`config.mk`:
```
export PLATFORM = ihp-sg13g2
export DESIGN_NAME = countdown_display
export DESIGN_NICKNAME = d
export VERILOG_FILES = /design/src/rtl/countdown_display_pkg.sv /design/src/rtl/countdown_display_seg7_decode.sv /design/src/rtl/countdown_display.sv
export SDC_FILE = /design/constraint.sdc
export NUM_CORES = 1
export LEC_CHECK = 0
export BUFFER_PORTS_ARGS = -buffer_cell sg13g2_buf_2
export CAP_MARGIN = 5
export CORE_UTILIZATION = 55
export CTS_BUF_LIST = sg13g2_buf_4 sg13g2_buf_8
export DETAILED_ROUTE_END_ITERATION = 7
export GPL_ROUTABILITY_DRIVEN = 0
export PLACE_DENSITY_LB_ADDON = 0.2
export SETUP_SLACK_MARGIN = 0.2
export SLEW_MARGIN = 20
export SYNTH_ARGS = -nofsm -noshare
export SYNTH_HDL_FRONTEND = slang
export SYNTH_SLANG_ARGS = --single-unit
```
`constraint.sdc`:
```
create_clock -name clk -period 1.4 [get_ports clk]
set_clock_uncertainty 0.05 [all_clocks]
set_input_delay 0.28 -clock clk [delete_from_list [all_inputs] [get_ports clk]]
set_output_delay 0.28 -clock clk [all_outputs]
set_load 0.02 [all_outputs]
```
`src/rtl/countdown_display_pkg.sv`:
```
// Shared constants and types for the countdown display controller.
package countdown_display_pkg;

   // Codes driven by the game controller on game_state.
   localparam logic [7:0] GS_IDLE     = 8'h00;
   localparam logic [7:0] GS_ARMED    = 8'h10;
   localparam logic [7:0] GS_DEFUSED  = 8'h20;
   localparam logic [7:0] GS_EXPLODED = 8'h30;

   // Display FSM states.
   typedef enum logic [2:0] {
      ST_IDLE    = 3'd0,
      ST_RUN     = 3'd1,
      ST_WARN    = 3'd2,
      ST_EXPIRED = 3'd3,
      ST_DEFUSED = 3'd4
   } state_t;

   // Active-low segment patterns {g,f,e,d,c,b,a}.
   localparam logic [6:0] SEG_BLANK = 7'h7F;
   localparam logic [6:0] SEG_DASH  = 7'b0111111;

   localparam int BLINK_W = 24;

   // True when all three time digits read zero.
   function automatic logic digits_zero(input logic [3:0] d2, input logic [3:0] d1,
                                        input logic [3:0] d0);
      return (d2 == 4'd0) && (d1 == 4'd0) && (d0 == 4'd0);
   endfunction

endpackage

```
`src/rtl/countdown_display_seg7_decode.sv`:
```
// BCD to active-low seven-segment decoder; codes 10..15 show a dash.
module seg7_decode
   import countdown_display_pkg::*;
(
   input  logic [3:0] digit,
   output logic [6:0] seg
);

   // Pure lookup, no state.
   always_comb begin
      seg = SEG_DASH;
      case (digit)
         4'd0: seg = 7'b1000000;
         4'd1: seg = 7'b1111001;
         4'd2: seg = 7'b0100100;
         4'd3: seg = 7'b0110000;
         4'd4: seg = 7'b0011001;
         4'd5: seg = 7'b0010010;
         4'd6: seg = 7'b0000010;
         4'd7: seg = 7'b1111000;
         4'd8: seg = 7'b0000000;
         4'd9: seg = 7'b0010000;
         default: seg = SEG_DASH;
      endcase
   end

endmodule

```
`src/rtl/countdown_display.sv`:
```
// Countdown display controller: drives three seven-segment digits from the
// countdown stage, blinks them in the last seconds, flashes dashes on expiry
// and freezes the remaining time when defused.
//
// state      | meaning
// -----------+------------------------------------------------------------
// ST_IDLE    | not armed, live digits shown steady
// ST_RUN     | armed, live digits shown steady
// ST_WARN    | only ones digit left, live digits blink at BLINK_HALF rate
// ST_EXPIRED | time ran out or exploded, dashes blink until game_state idle
// ST_DEFUSED | digits latched on entry shown steady until game_state idle
//
// All outputs are registered and reflect the state being entered on the
// same edge, so an input digit change shows on hexN one cycle later.
module countdown_display
   import countdown_display_pkg::*;
#(
   parameter int BLINK_HALF = 12500000
) (
   input  logic       clk,
   input  logic       reset,
   input  logic [7:0] game_state,
   input  logic [3:0] value_three,
   input  logic [3:0] value_two,
   input  logic [3:0] value_one,
   output logic [6:0] hex2,
   output logic [6:0] hex1,
   output logic [6:0] hex0,
   output logic       warning,
   output logic       time_up
);

   localparam logic [BLINK_W-1:0] BLINK_LIM = BLINK_W'(BLINK_HALF - 1);

   state_t             state, state_nx;
   logic [BLINK_W-1:0] blink_cnt, blink_cnt_nx;
   logic               blink_off, blink_off_nx;
   logic [3:0]         lat2, lat1, lat0;
   logic [3:0]         lat2_nx, lat1_nx, lat0_nx;
   logic [3:0]         src2, src1, src0;
   logic [6:0]         seg2, seg1, seg0;
   logic [6:0]         hex2_nx, hex1_nx, hex0_nx;
   logic               expire_pulse;
   logic               all_zero, warn_digits;

   assign all_zero    = digits_zero(value_three, value_two, value_one);
   assign warn_digits = (value_three == 4'd0) && (value_two == 4'd0) && (value_one != 4'd0);

   // Next-state decision; defuse and external codes take priority over expiry.
   always_comb begin
      state_nx     = state;
      expire_pulse = 1'b0;
      case (state)
         ST_IDLE: begin
            if (game_state == GS_ARMED) state_nx = ST_RUN;
         end
         ST_RUN, ST_WARN: begin
            if (game_state == GS_DEFUSED)       state_nx = ST_DEFUSED;
            else if (game_state == GS_EXPLODED) state_nx = ST_EXPIRED;
            else if (game_state == GS_IDLE)     state_nx = ST_IDLE;
            else if (game_state == GS_ARMED && all_zero) begin
               state_nx     = ST_EXPIRED;
               expire_pulse = 1'b1;
            end
            else if (state == ST_RUN && warn_digits) state_nx = ST_WARN;
         end
         ST_EXPIRED, ST_DEFUSED: begin
            if (game_state == GS_IDLE) state_nx = ST_IDLE;
         end
         default: state_nx = ST_IDLE;
      endcase
   end

   // Blink phase restarts visible on every state entry.
   always_comb begin
      blink_cnt_nx = blink_cnt + 1'b1;
      blink_off_nx = blink_off;
      if (state_nx != state) begin
         blink_cnt_nx = '0;
         blink_off_nx = 1'b0;
      end
      else if (blink_cnt == BLINK_LIM) begin
         blink_cnt_nx = '0;
         blink_off_nx = ~blink_off;
      end
   end

   // Capture the live digits on the edge that enters DEFUSED.
   always_comb begin
      lat2_nx = lat2;
      lat1_nx = lat1;
      lat0_nx = lat0;
      if (state_nx == ST_DEFUSED && state != ST_DEFUSED) begin
         lat2_nx = value_three;
         lat1_nx = value_two;
         lat0_nx = value_one;
      end
   end

   assign src2 = (state_nx == ST_DEFUSED) ? lat2_nx : value_three;
   assign src1 = (state_nx == ST_DEFUSED) ? lat1_nx : value_two;
   assign src0 = (state_nx == ST_DEFUSED) ? lat0_nx : value_one;

   seg7_decode u_dec2 (.digit(src2), .seg(seg2));
   seg7_decode u_dec1 (.digit(src1), .seg(seg1));
   seg7_decode u_dec0 (.digit(src0), .seg(seg0));

   // Segment selection for the state being entered.
   always_comb begin
      hex2_nx = SEG_BLANK;
      hex1_nx = SEG_BLANK;
      hex0_nx = SEG_BLANK;
      case (state_nx)
         ST_IDLE, ST_RUN, ST_DEFUSED: begin
            hex2_nx = seg2;
            hex1_nx = seg1;
            hex0_nx = seg0;
         end
         ST_WARN: begin
            hex2_nx = blink_off_nx ? SEG_BLANK : seg2;
            hex1_nx = blink_off_nx ? SEG_BLANK : seg1;
            hex0_nx = blink_off_nx ? SEG_BLANK : seg0;
         end
         ST_EXPIRED: begin
            hex2_nx = blink_off_nx ? SEG_BLANK : SEG_DASH;
            hex1_nx = blink_off_nx ? SEG_BLANK : SEG_DASH;
            hex0_nx = blink_off_nx ? SEG_BLANK : SEG_DASH;
         end
         default: begin
            hex2_nx = SEG_BLANK;
            hex1_nx = SEG_BLANK;
            hex0_nx = SEG_BLANK;
         end
      endcase
   end

   // State, blink timer, latched digits and all outputs.
   always_ff @(posedge clk) begin
      if (reset) begin
         state     <= ST_IDLE;
         blink_cnt <= '0;
         blink_off <= 1'b0;
         lat2      <= 4'd0;
         lat1      <= 4'd0;
         lat0      <= 4'd0;
         hex2      <= SEG_BLANK;
         hex1      <= SEG_BLANK;
         hex0      <= SEG_BLANK;
         warning   <= 1'b0;
         time_up   <= 1'b0;
      end
      else begin
         state     <= state_nx;
         blink_cnt <= blink_cnt_nx;
         blink_off <= blink_off_nx;
         lat2      <= lat2_nx;
         lat1      <= lat1_nx;
         lat0      <= lat0_nx;
         hex2      <= hex2_nx;
         hex1      <= hex1_nx;
         hex0      <= hex0_nx;
         warning   <= (state_nx == ST_WARN);
         time_up   <= expire_pulse;
      end
   end

endmodule

```
Yosys cells after proc, flatten, opt, wreduce, memory -nomap -nowiden
Memory sizes are Yosys's and may differ from the RTL's.
Index checks and enable logic that the tools add are counted.
Operators by class
  order comparisons: 0
  muxes and demuxes: 24
  shifts and indexed selects: 0
  bitwise operators: 2
  reduce and logical (&&, ||, !) cells: 18
  equality and inequality tests: 14
  multiply operators: 0
  div/mod/pow operators: 0
  $add $sub $neg: 1
Operators by type and width (count)
  case mux 7 bit (3 select lines): 3
  two-way mux 7 bit: 4
  adder 24 x 1 -> 24 bit (second input constant): 1
  == test 24 bit (second input constant): 1
  two-way mux 4 bit: 6
  two-way mux 3 bit: 7
  == test 8 x 6 -> 1 bit (second input constant): 2
  == test 3 x 2 -> 1 bit (second input constant): 4
  logical NOT 4 bit: 3
  case mux 3 bit (3 select lines): 1
  == test 8 x 5 -> 1 bit (second input constant): 1
  logical NOT 8 bit: 1
  == test 3 x 1 -> 1 bit (second input constant): 2
  == test 3 bit (second input constant): 2
  logical AND 1 bit: 6
  logical NOT 3 bit: 2
  OR reduction 3 bit: 2
  OR reduction 5 bit: 1
  nonzero test 4 bit: 1
  OR reduction 2 bit: 2
  two-way mux 1 bit: 3
  inequality test 3 bit: 1
  inequality test 3 bit (second input constant): 1
  NOT 1 bit: 2
Storage, ports and cells
  bits in registers: 63
  latch bits: 0
  memory bits (writable): 0
  input bits: 22
  bits in read-only memories: 336
  memories kept: 3
Memory list
  (no name shown): depth 16, width 7, read ports 1, clocked after memory_dff 0, write ports 0, RTL line countdown_display_seg7_decode.sv:12  | case (digit)
  (no name shown): depth 16, width 7, read ports 1, clocked after memory_dff 0, write ports 0, RTL line countdown_display_seg7_decode.sv:12
  (no name shown): depth 16, width 7, read ports 1, clocked after memory_dff 0, write ports 0, RTL line countdown_display_seg7_decode.sv:12

Depth between registers and ports, before layout
Gate-level depths: netlist of run 1.
An unclocked memory read counts as a cell.
  depth after elaboration: 17
  depth in mapped cells: 10
  mapped depth without buffers: 7

Hierarchy
A second synthesis of run 1 with hierarchy kept.
Second synthesis, totals
  cells, all modules: 394
  area total of the unflattened synthesis: 6653.1 um^2
Modules (own cells, without submodules)
  countdown_display: area each 6005.6 um^2, seq. area each 3086.3 um^2, cells an instance 325, instances 1
  seg7_decode (u_dec0): area each 252.1 um^2, seq. area each 0.0 um^2, cells an instance 24, instances 1
  seg7_decode (u_dec1): area each 201.3 um^2, seq. area each 0.0 um^2, cells an instance 24, instances 1
  seg7_decode (u_dec2): area each 194.1 um^2, seq. area each 0.0 um^2, cells an instance 21, instances 1

Least setup slack after synthesis of run 1
Ideal clock, no wire load.
  kind: input-to-reg
  from: in value_two[1]
  to: reg hex1[0]
  slack: -89 ps
  arrival time: 1316 ps
  cell stages on the path: 10
  setup time: 123 ps
  cell sequence: buf_4 > nor4_2 > and3_1 > a21oi_1 > a221oi_1 > a21oi_2 > nor2b_2 > buf_8 > buf_16 > o21ai_1
Between the ends
  word-level cells in the longest chain between the ends: 17
  elaborated cells on any way between the ends: 26
  classes of those cells: 5 x eq/ne; 11 x mux; 9 x reduce/logical; 1 x memory
Ends and longest elaborated chain
  start: declaration: RTL line countdown_display.sv:24  | input logic [3:0] value_two,
  logical NOT 4 bit: RTL line countdown_display_pkg.sv:28, countdown_display.sv:47
  logical AND 1 bit: RTL line countdown_display_pkg.sv:28, countdown_display.sv:47
  logical AND 1 bit: RTL line countdown_display.sv:47  | assign warn_digits = (value_three == 4'd0) && (value_two == 4'd0) && (value_one != 4'd0);
  logical AND 1 bit: RTL line countdown_display.sv:65  | else if (state == ST_RUN && warn_digits) state_nx = ST_WARN;
  two-way mux 3 bit: RTL line countdown_display.sv:65
  two-way mux 3 bit: RTL line countdown_display.sv:61  | else if (game_state == GS_ARMED && all_zero) begin
  two-way mux 3 bit: RTL line countdown_display.sv:60  | else if (game_state == GS_IDLE) state_nx = ST_IDLE;
  two-way mux 3 bit: RTL line countdown_display.sv:59  | else if (game_state == GS_EXPLODED) state_nx = ST_EXPIRED;
  two-way mux 3 bit: RTL line countdown_display.sv:58  | if (game_state == GS_DEFUSED) state_nx = ST_DEFUSED;
  case mux 3 bit (3 select lines): RTL line countdown_display.sv:53  | case (state)
  == test 3 bit: RTL line countdown_display.sv:93, countdown_display.sv:101, countdown_display.sv:113
  logical AND 1 bit: RTL line countdown_display.sv:93  | if (state_nx == ST_DEFUSED && state != ST_DEFUSED) begin
  two-way mux 4 bit: RTL line countdown_display.sv:93
  two-way mux 4 bit: RTL line countdown_display.sv:101  | assign src1 = (state_nx == ST_DEFUSED) ? lat1_nx : value_two;
  memory read (16 x 7 bit)
  two-way mux 7 bit: RTL line countdown_display.sv:121  | hex1_nx = blink_off_nx ? SEG_BLANK : seg1;
  case mux 7 bit (3 select lines) *: RTL line countdown_display.sv:113  | case (state_nx)
  end signal: assignment: RTL line countdown_display.sv:160  | hex1 <= hex1_nx;
  end: declaration: RTL line countdown_display.sv:27  | output logic [6:0] hex1,
Mark *: on every way between the ends. The rest lies on a longest branch, timed or not.
A chain may end at the register's enable or synchronous reset.

Worst setup path in the final report of run 1
  from: reg blink_cnt[3]
  to: reg blink_cnt[23]
Between the ends
  word-level cells in the longest chain between the ends: 2
  elaborated cells on any way between the ends: 3
  classes of those cells: 1 x add/sub; 1 x eq/ne; 1 x reduce/logical
Ends and longest elaborated chain
  start: declaration: RTL line countdown_display.sv:36  | logic [BLINK_W-1:0] blink_cnt, blink_cnt_nx;
  start signal: assignment: RTL line countdown_display.sv:154  | blink_cnt <= blink_cnt_nx;
  parallel branches: the longest is 2 deep, another holds adder 24 x 1 -> 24 bit
Parallel ways; which one is timed is not known.

==> impl_results.md, run 1 <==
* Status: finished with violations
* Failing checks: max-fanout violations, negative setup slack
* RSZ-0062 raised after global routing: true
* Vias per cell at 5.61
* Post-detailed-route DRC marker count at 0
* Area after DPL at 8770 um2
* Via count at 3973
* Initial core utilization at 0.561
* Worst min-delay path class: input port to register
* Die area at 22500 um2
* Reg2Reg Setup Slack at -0.14 ns
* Ant diodes at 0
* Worst skew pair latency at 0.33 ns
* GRT Total Usage at 0.0925
* Drt first-iter violations at 268
* Period utilisation layout at 1.10
* Power density cells at 429 nW/um2
* Synth Cell Area at 7270 um2
* Crit. End Element: register
* Tmin final at 1.54 ns
* Crit path max fanout at 5
* Worst EP arrival at 1.70 ns
* Die Span Y at 150 um
* Num CTS Buffers at 17
* Num ports at 45
* Yosys Warn Count at 1
* Final ANT Viol Nets at 0
* Distinct cells, synth at 37
* Final instance area at 9820 um2
* Avg Cell Area, Syn at 15.4 um2
* Vias in the first global route at 3918
* Share of post-route cells with drive strength above 1 at 0.266
* Max-Cap Viols at 0
* Area delta synth->final at 35.1%
* TritonCTS clock tree: done
* Synth top area share at 0.425
* H-tree level count at 4
* Final nets at 731
* Register area share after synthesis at 0.425
* Post-Synthesis Cells at 471
* Filler cell count at 588
* Number of cell rows at 30
* DIE WIDTH at 150 um
* Lkg Pwr at 263 nW
* Worst Tran Pin Value at 0.373 ns
* Max VDD drop at 6180 uV
* CP Launch Type: register
* Max clock buf depth at 2
* Main synth FF type: dfrbpq_1
* WS Path Type: register to register
* CTS root buf: buf_4
* Flops & latches, synth at 63
* Drt wl/cell at 20.7 um
* Final setup fails at 30
* Detailed Routing Iterations Pass 1 at 6
* Final Hold Fails at 0
* Max-fanout violation count at 1
* Port Buffers at 44
* CTS clk-pin slew, worst paths at 0.03 ns
* Largest cells by area after synthesis: dfrbpq_1 42%, nor2_1 5.0%, a21oi_1 4.2%
* Number of hold buffers added after CTS at 0
* Slew Limit Fails at 0
* Gr ovfl total at 0
* Hold slack at 0.0752 ns
* Worst path required time at 1.56 ns
* Tap Cells at 0
* CTS sink count at 63
* Max frequency at 0.649 GHz
* DP HPWL at 10.5 mm
* Final worst setup slack at -0.140 ns
* First-pass GRT wire length at 23.8 mm
* Initial antenna violation count at 0
* Final wirelength at 14.6 mm
* Largest net degree at the start of global routing at 17
* Core area at 13000 um2
* Worst relative slew slack at 0.851
* Area leader, netlist: dfrbpq_1
* Pwr Total at 4.21 mW
## sequential cells by signal, summed over array words and instances (netlist names)
| signal | flops |
|---|---|
| blink_cnt | 24 |
| warning | 1 |
| lat0 | 4 |
| state | 3 |
| time_up | 1 |
| lat1 | 4 |
| hex2 | 7 |
| hex0 | 7 |
| lat2 | 4 |
| blink_off | 1 |
| hex1 | 7 |
## cells in the final DEF (no fill, tap or decap), types with 4 or more instances in the layout
cell type and n:
buf_1 119, tiehi 63, buf_2 61, dfrbpq_1 59, nor2_2 33, nand3_1 28
buf_8 28, nor2_1 27, o21ai_1 25, nor3_1 25, a21oi_1 22, xor2_1 17
inv_1 14, nand2_2 14, nand2b_1 13, a21oi_2 13, nand2_1 13, nand4_1 11
mux2_1 11, and2_1 10, nor2b_1 10, xnor2_1 10, nand3b_1 9, nor2b_2 9
nor4_1 7, and4_1 7, nor4_2 6, buf_4 6, and3_1 5, buf_16 5
or2_1 4, and2_2 4, dfrbpq_2 4
## path summary, 6_finish.rpt
check / from / to / cells past startpoint
worst min register to register: lat0[2]$_SDFF_PP0_ / lat0[2]$_SDFF_PP0_ / 3
worst max-delay path: blink_cnt[3]$_SDFF_PP0_ / blink_cnt[23]$_SDFF_PP0_ / 10
worst max register to register: blink_cnt[3]$_SDFF_PP0_ / blink_cnt[23]$_SDFF_PP0_ / 10
worst min-delay path: reset / state[1]$_SDFF_PP0_ / 2
## routing by layer
metal	wire [um]	vias up	GRT usage
Metal2	8190	1762	0.251
Metal1	-	2073	-
Metal4	592	2	0
Metal5	5	-	0
Metal3	5850	136	0.132
## through the flow
step	setup slack, ns	util	TNS (ns)	std cells
global placement	-0.231	0.677	-8.85	664
floorplan	-0.0518	-	-1.13	533
global route	-0.238	0.758	-6.11	708
finish	-0.140	0.758	-2.01	708
detailed placement	-0.336	0.677	-12.59	664
CTS	-0.0746	0.747	-0.872	701
## cell families after synthesis
kind of cell / synth area share
AO/OA/AOI/OAI: 0.0913
XOR/XNOR: 0.0539
buffers and inverters: 0.0879
flip-flops: 0.425
multiplexers: 0.0275
other: 0.000999
AND/OR/NAND/NOR: 0.314
## layout make-up
| type | instances | area [um2] | area share |
|---|---|---|---|
| multi-input combinational | 348 | 3790 | 0.386 |
| sequential | 63 | 3090 | 0.315 |
| timing repair buffer | 202 | 2000 | 0.204 |
| inverter | 14 | 78.0 | 0.00795 |
| clock buffer | 17 | 392 | 0.0399 |
| clock inverter | 1 | 5.44 | 0.000554 |
| tie | 63 | 457 | 0.0466 |
## report_power, final
group	switching (mW)	total (mW)	internal, mW
Sequential	0.00868	2.48	2.47
Clock	0.502	1.36	0.861
Combinational	0.207	0.368	0.161
Total	0.717	4.21	3.49
## synth_stat cells (11+ instances only)
master     n
a21oi_1   34
and2_1    13
buf_1     19
buf_2     11
dfrbpq_1  63
inv_1     14
mux2_1    11
nand2_1   26
nand2b_1  14
nand3_1   28
nand4_1   11
nor2_1    50
nor2b_1   18
nor3_1    28
o21ai_1   25
xor2_1    17
## critical path, stage by stage (launching register included)
cell and delay [ns]:
dfrbpq_1 0.18, and4_1 0.20, buf_1 0.09, buf_1 0.07
buf_2 0.08, nand4_1 0.16, nor3_2 0.14, and2_2 0.18
nand3_1 0.10, xor2_1 0.13, nor2_2 0.05
## what timing repair did
action                     CTS  global route
gates resized for setup     63            18
setup buffers               19             7
setup endpoints to repair   60            61
gates cloned                 0             0
pin swaps                   33            14
Power figures use the tool's default switching activity.
==> run 2, diff against run 1 <==
Settings changed: GPL_TIMING_DRIVEN set to 0.
==> run 2 against run 1 <==
  * The run still ends with max-fanout violations, negative setup slack unresolved
  * Non-clock buffer count is 32 lower
  * Register-to-register slack lost 0.08 ns
  * Sequential cell count stayed put
  * Largest cell class unchanged
  * Final area up 2.9%
  * Largest power group unchanged
==> impl_results.md, run 2 (synthesis results as in run 1) <==
* Final core utilization at 0.780 (+0.0221)
* Max FFs per register at 24 (unchanged)
* Psw at 0.734 mW (+2.3%)
* Tap Cells at 0 (unchanged)
* Max clock buf depth at 2 (unchanged)
* Final instance area at 10100 um2 (+2.9%)
* Register Area at 3110 um2 (+0.41%)
* Min-delay src: value_two[0]
* Fin cells at 676 (-4.5%)
* Worst relative slew slack at 0.903 (+0.0523)
* Largest net degree at the start of global routing at 17 (unchanged)
* Most flops, register: blink_cnt
* Max VDD drop at 6110 uV (-1.1%)
* Vias in the first global route at 3961 (+1.1%)
* DP HPWL at 10.6 mm (+0.45%)
* Initial antenna violation count at 0 (unchanged)
* TritonCTS clock tree: done
* Most common cell after layout, fill and taps aside: buf_1
* WS Path Type: input port to register
* Power density cells at 421 nW/um2 (-1.7%)
* Post-detailed-route DRC marker count at 0 (unchanged)
* Final wirelength at 16.2 mm (+11%)
* Drt wl/cell at 24.0 um (+16%)
* R2r worst-path depth at 13 (+3)
* DR WL Metal4 at 1.28 mm (+120%)
* Initial core utilization at 0.561 (unchanged)
* Worst min-delay path class: input port to register
* Failing checks: max-fanout violations, negative setup slack
* WHS Path Cells at 3 (+1)
* Most frequent cells in the layout: 72 x buf_1, 63 x tiehi, 55 x buf_2, 52 x dfrbpq_1, 37 x nor2_2
* CTS sink count at 63 (unchanged)
* H-tree level count at 4 (unchanged)
* Worst skew pair latency at 0.33 ns (about the same)
* Max Used Layer: Metal4
* Switching Share at 0.172 (+0.00188)
* Number of cell rows at 30 (unchanged)
* Worst r2r src: state[1]$_SDFF_PP0_
* Die area at 22500 um2 (unchanged)
* Period utilisation layout at 1.17 (+0.0686)
* Port Buffers at 31 (-30%)
* Crit path max fanout at 8 (+3)
* Hold path endpoint: lat1[0]$_SDFF_PP0_
* Lkg Pwr at 272 nW (+3.2%)
* Comb power frac at 0.095 (+0.007)
* Slowest cell on crit path: a221oi_1
* Vias per cell at 6.04 (+7.7%)
* Num CTS Buffers at 17 (unchanged)
* Final Hold Fails at 0 (unchanged)
* Metal2 wire length at 8.16 mm (-0.33%)
* Final ANT Viol Nets at 0 (unchanged)
* Final worst setup slack at -0.236 ns (-0.0960 ns)
* Worst EP arrival at 1.79 ns (+0.09 ns)
* Filler cell count at 504 (-14%)
* Cell mode on critical path: buf_1
* Reg2Reg Setup Slack at -0.22 ns (-0.08 ns)
* Critical-path cell list: buf_8, buf_2, nor4_2, and3_1, a21oi_1, a221oi_1, buf_1, buf_1, buf_1, buf_1, buf_1, buf_2, and4_1
* Gr ovfl total at 0 (unchanged)
* Slew Limit Fails at 0 (unchanged)
* P_int at 3.52 mW (+0.97%)
* Worst path bufs/invs at 8 (+5)
* RSZ-0062 raised after global routing: true
* Placed Cells at 591 (-11%)
* Area delta synth->final at 39.0%
* Multi-input gate area at 3790 um2 (-0.19%)
* Kind of cell adding the most delay to the critical path: buffers and inverters
* Crit. End Element: register
* CP peak stage delay at 0.23 ns (+0.03 ns)
* Flop pwr share at 0.582 (-0.007)
* Share of post-route cells with drive strength above 1 at 0.302 (+0.0362)
* Ant diodes at 0 (unchanged)
* CP Launch Type: input port
* Clk network pwr share at 0.322 (-0.002)
* Drt first-iter violations at 456 (+70%)
* Metal3 wire len at 6.79 mm (+16%)
* Worst Tran Pin Value at 0.242 ns (-0.131 ns)
* Num ports at 45 (unchanged)
* Final setup fails at 61 (+100%)
* Max-fanout violation count at 1 (unchanged)
* GRT Total Usage at 0.100 (+0.00745)
* Tmin final at 1.64 ns (+0.0960 ns)
* Final nets at 699 (-4.4%)
* Worst path required time at 1.56 ns (about the same)
* Core area at 13000 um2 (unchanged)
* Status: finished with violations
* Max-Cap Viols at 0 (unchanged)
* Detailed Routing Iterations Pass 1 at 5 (-1)
* Hold slack at 0.0731 ns (-0.00208 ns)
* CTS root buf: buf_4
* Pwr Total at 4.26 mW (+1.2%)
* First-pass GRT wire length at 25.3 mm (+6.2%)
* CTS clk-pin slew, worst paths at 0.03 ns (about the same)
* DIE WIDTH at 150 um (unchanged)
* Via count at 4084 (+2.8%)
* Area after DPL at 8380 um2 (-4.5%)
* Die Span Y at 150 um (unchanged)
* Max frequency at 0.611 GHz (-5.9%)
* RR Endpoint: warning$_SDFF_PP0_
==> run 2: changes by cell type in the layout (fill, tap and decap cells not counted), moves of 7 or more <==
| cell | previous run | this run |
|---|---|---|
| buf_1 | 119 | 72 |
| dfrbpq_2 | 4 | 11 |
| dfrbpq_1 | 59 | 52 |
| buf_8 | 28 | 35 |
| buf_16 | 5 | 15 |
==> run 2: area by class of cell <==
type	instances	share of cell area
plain buffers	45	0.0700
clock buffers	17	0.0388
clock inverters	1	0.000539
inverters	14	0.00772
multi-input cells	348	0.375
flip-flops and latches	63	0.307
tie cells	63	0.0452
repair buffers	125	0.156
==> run 2: how the worst max path moves through the flow <==
stage,endpoint,depth (start not counted),from
finish,warning$_SDFF_PP0_,13,value_two[1]
global route,warning$_SDFF_PP0_,13,state[1]$_SDFF_PP0_
CTS,warning$_SDFF_PP0_,13,state[1]$_SDFF_PP0_
detailed placement,hex1[1]$_SDFF_PP1_,13,value_two[1]
global placement,hex0[3]$_SDFF_PP1_,10,value_three[3]
floorplan,hex1[3]$_SDFF_PP1_,9,game_state[6]
==> run 2: per-stage QoR <==
stage / setup TNS, ns / worst slack, ns
floorplan: -1.13 / -0.0518
global placement: -14.43 / -0.295
detailed placement: -36.20 / -0.976
CTS: -3.07 / -0.105
global route: -11.96 / -0.263
finish: -8.91 / -0.236
==> run 2: timing repair <==
| item | in CTS | in global routing |
|---|---|---|
| gates resized for setup | 101 | 26 |
| setup buffers | 54 | 13 |
| pin swaps | 25 | 24 |
| endpoints found under the setup margin | 63 | 62 |
| hold buffers | 0 | 0 |
==> run 2: per-layer routing <==
metal | track usage | vias up
Metal3 | 0.150 | 228
Metal2 | 0.260 | 1854
Metal5 | 0 | -
Metal1 | - | 2002
Metal4 | 0.00288 | 0
==> run 2: power by group through the flow <==
stage	clock network [mW]	logic (mW)	registers [mW]
2_1_floorplan	0	0.196	2.53
3_3_place_gp	0	0.308	2.50
3_5_place_dp	0	0.323	2.50
4_1_cts	1.40	0.382	2.48
5_1_grt	1.48	0.440	2.48
6_report	1.37	0.406	2.48
==> run 2: tightest hold or removal path: stages <==
cell and delay (ns):
buf_16 0.06, nand2_2 0.03, a21oi_1 0.04
==> run 3, diff against run 2 <==
Settings changed: TNS_END_PERCENT set to 20.
==> run 3 against run 2 <==
  * The run still ends with max-fanout violations, negative setup slack unresolved
  * Worst setup slack got worse by 0.18 ns
  * Core utilization shrank 2.5 points
  * Final area decreased by 3.2%
  * Sequential cell count did not move
  * Critical path type is now register to register
  * Critical endpoint is now state[1]$_SDFF_PP0_
  * Highest routed layer is now Metal5
==> impl_results.md, run 3 (synthesis results as in run 1) <==
* Kind of cell adding the most delay to the critical path: buffers and inverters
* Vias in the first global route at 4089 (+3.2%)
* Most frequent cells in the layout: 74 x buf_1, 63 x tiehi, 54 x buf_2, 54 x dfrbpq_1, 45 x nor2_1
* Slew Limit Fails at 0 (unchanged)
* GR peak layer: Metal2
* Number of hold buffers added after CTS at 0 (unchanged)
* Post-detailed-route DRC marker count at 0 (unchanged)
* Initial core utilization at 0.561 (unchanged)
* Metal4 GRT Util at 0.00988 (+0.00700)
* Multi-input gate area at 3670 um2 (-3.1%)
* RSZ-0062 raised after global routing: true
* Worst min-delay path class: input port to register
* CP Launch Type: register
* Worst path bufs/invs at 12 (+4)
* Placed Cells at 591 (unchanged)
* Tap Cells at 0 (unchanged)
* Initial antenna violation count at 0 (unchanged)
* Worst skew pair latency at 0.34 ns (about the same)
* Routing usage on Metal2 at 0.251 (-0.00844)
* Critical-path cell list: buf_8, buf_16, buf_4, nor4_2, buf_1, and2_1, o21ai_1, buf_1, buf_1, buf_1, buf_1, buf_1, buf_1, buf_2, buf_2, a21oi_2
* Power density cells at 432 nW/um2 (+2.5%)
* Num ports at 45 (unchanged)
* Max VDD drop at 5450 uV (-11%)
* Psw at 0.733 mW (about the same)
* Crit. End Element: register
* Core area at 13000 um2 (unchanged)
* Worst EP arrival at 1.98 ns (+0.19 ns)
* Worst Tran Pin Value at 0.242 ns (-0.000400 ns)
* Max FFs per register at 24 (unchanged)
* Final instance area at 9780 um2 (-3.2%)
* Worst relative slew slack at 0.904 (about the same)
* WS Path Type: register to register
* Area after DPL at 8260 um2 (-1.4%)
* CTS clk-pin slew, worst paths at 0.04 ns (about the same)
* Final nets at 695 (-0.57%)
* Vias per cell at 6.20 (+2.6%)
* Port Buffers at 31 (unchanged)
* Max frequency at 0.551 GHz (-9.8%)
* Final wirelength at 17.0 mm (+5.1%)
* DP HPWL at 10.7 mm (+1.2%)
* Failing checks: max-fanout violations, negative setup slack
* Max clock buf depth at 2 (unchanged)
* Most flops, register: blink_cnt
* Comb power frac at 0.086 (-0.009)
* DIE WIDTH at 150 um (unchanged)
* Tmin final at 1.81 ns (+0.178 ns)
* Slowest cell on crit path: dfrbpq_2
* Final Hold Fails at 0 (unchanged)
* First-pass GRT wire length at 25.5 mm (+1.0%)
* Detailed Routing Iterations Pass 1 at 4 (-1)
* Die area at 22500 um2 (unchanged)
* CP peak stage delay at 0.19 ns (-0.04 ns)
* Lkg Pwr at 279 nW (+2.6%)
* Via count at 4167 (+2.0%)
* Filler cell count at 550 (+9.1%)
* Grt Metal3 use at 0.154 (+0.00399)
* Worst path required time at 1.56 ns (about the same)
* Hold slack at 0.0931 ns (+0.0201 ns)
* Die Span Y at 150 um (unchanged)
* Crit path max fanout at 4 (-4)
* Most common cell after layout, fill and taps aside: buf_1
* Flop pwr share at 0.588 (+0.006)
* Max-Cap Viols at 0 (unchanged)
* Ant diodes at 0 (unchanged)
* CTS sink count at 63 (unchanged)
* Status: finished with violations
* TritonCTS clock tree: done
* Max-fanout violation count at 1 (unchanged)
* Share of post-route cells with drive strength above 1 at 0.250 (-0.0518)
* Drt first-iter violations at 466 (+2.2%)
* H-tree level count at 4 (unchanged)
* Number of cell rows at 30 (unchanged)
* Final setup fails at 56 (-8.2%)
* Area delta synth->final at 34.6%
* Period utilisation layout at 1.30 (+0.127)
* Drt wl/cell at 25.4 um (+5.7%)
* Clk network pwr share at 0.327 (+0.005)
* Largest net degree at the start of global routing at 17 (unchanged)
* Register Area at 3100 um2 (-0.12%)
* CTS root buf: buf_4
* Cell mode on critical path: buf_1
* GRT Total Usage at 0.101 (+0.00108)
* Fin cells at 672 (-0.59%)
* Switching Share at 0.174 (+0.00128)
* Final worst setup slack at -0.415 ns (-0.178 ns)
* Final ANT Viol Nets at 0 (unchanged)
* Gr ovfl total at 0 (unchanged)
* Num CTS Buffers at 17 (unchanged)
* P_int at 3.49 mW (-0.95%)
[run 3: cell count changes in the layout (fill, tap and decap cells not counted), moves of 2 or more]
cell      before  now
a21oi_1       24   26
a21oi_2       11    9
buf_1         72   74
buf_16        15   12
buf_4         10   13
buf_8         35   30
dfrbpq_1      52   54
dfrbpq_2      11    9
nand2_1       18   21
nand2_2        9    6
nor2_1        23   45
nor2_2        37   15
[run 3: tightest hold or removal path: stages]
cell	delay, ns
buf_16	0.06
nand2_1	0.04
a21oi_2	0.05
[run 3: layout make-up]
class,count,area share
multi-input cells,348,0.375
plain buffers,45,0.0703
inverters,14,0.00798
tie cells,63,0.0467
flip-flops and latches,63,0.317
repair buffers,121,0.142
clock buffers,17,0.0401
clock inverters,1,0.000556
[run 3: repair_timing]
action / in CTS / in global routing
setup endpoints to repair: 63 / 63
gates cloned: 0 / 0
pin swaps: 30 / 22
gates resized for setup: 81 / 26
setup buffers: 50 / 13
[run 3: stage by stage]
stage	setup WS (ns)	TNS, ns	utilization	total power, mW
6_report	-0.415	-15.42	0.755	4.23
2_1_floorplan	-0.0520	-1.11	-	2.72
5_1_grt	-0.443	-17.85	0.755	4.37
3_5_place_dp	-0.968	-34.57	0.638	2.82
3_3_place_gp	-0.316	-13.67	0.622	2.80
4_1_cts	-0.180	-4.15	0.735	4.23
[run 3: path summary, 6_finish.rpt]
path	to	slack [ns]	cells past startpoint	startpoint
max	state[1]$_SDFF_PP0_	-0.41	16	state[1]$_SDFF_PP0_
max reg2reg	state[1]$_SDFF_PP0_	-0.41	16	state[1]$_SDFF_PP0_
min	lat1[0]$_SDFF_PP0_	0.09	3	value_two[0]
min reg2reg	blink_cnt[0]$_SDFF_PP0_	0.23	1	blink_cnt[0]$_SDFF_PP0_
[run 3: layer usage]
| metal | wire, um | vias to the layer above |
|---|---|---|
| Metal5 | 20 | - |
| Metal3 | 7260 | 260 |
| Metal4 | 1560 | 4 |
| Metal2 | 8200 | 1901 |
| Metal1 | - | 2002 |
[run 3: power groups by stage]
stage | combinational (mW) | clock, mW | sequential [mW]
2_1_floorplan | 0.188 | 0 | 2.53
3_3_place_gp | 0.301 | 0 | 2.50
3_5_place_dp | 0.317 | 0 | 2.50
4_1_cts | 0.346 | 1.40 | 2.48
5_1_grt | 0.393 | 1.49 | 2.48
6_report | 0.362 | 1.38 | 2.48
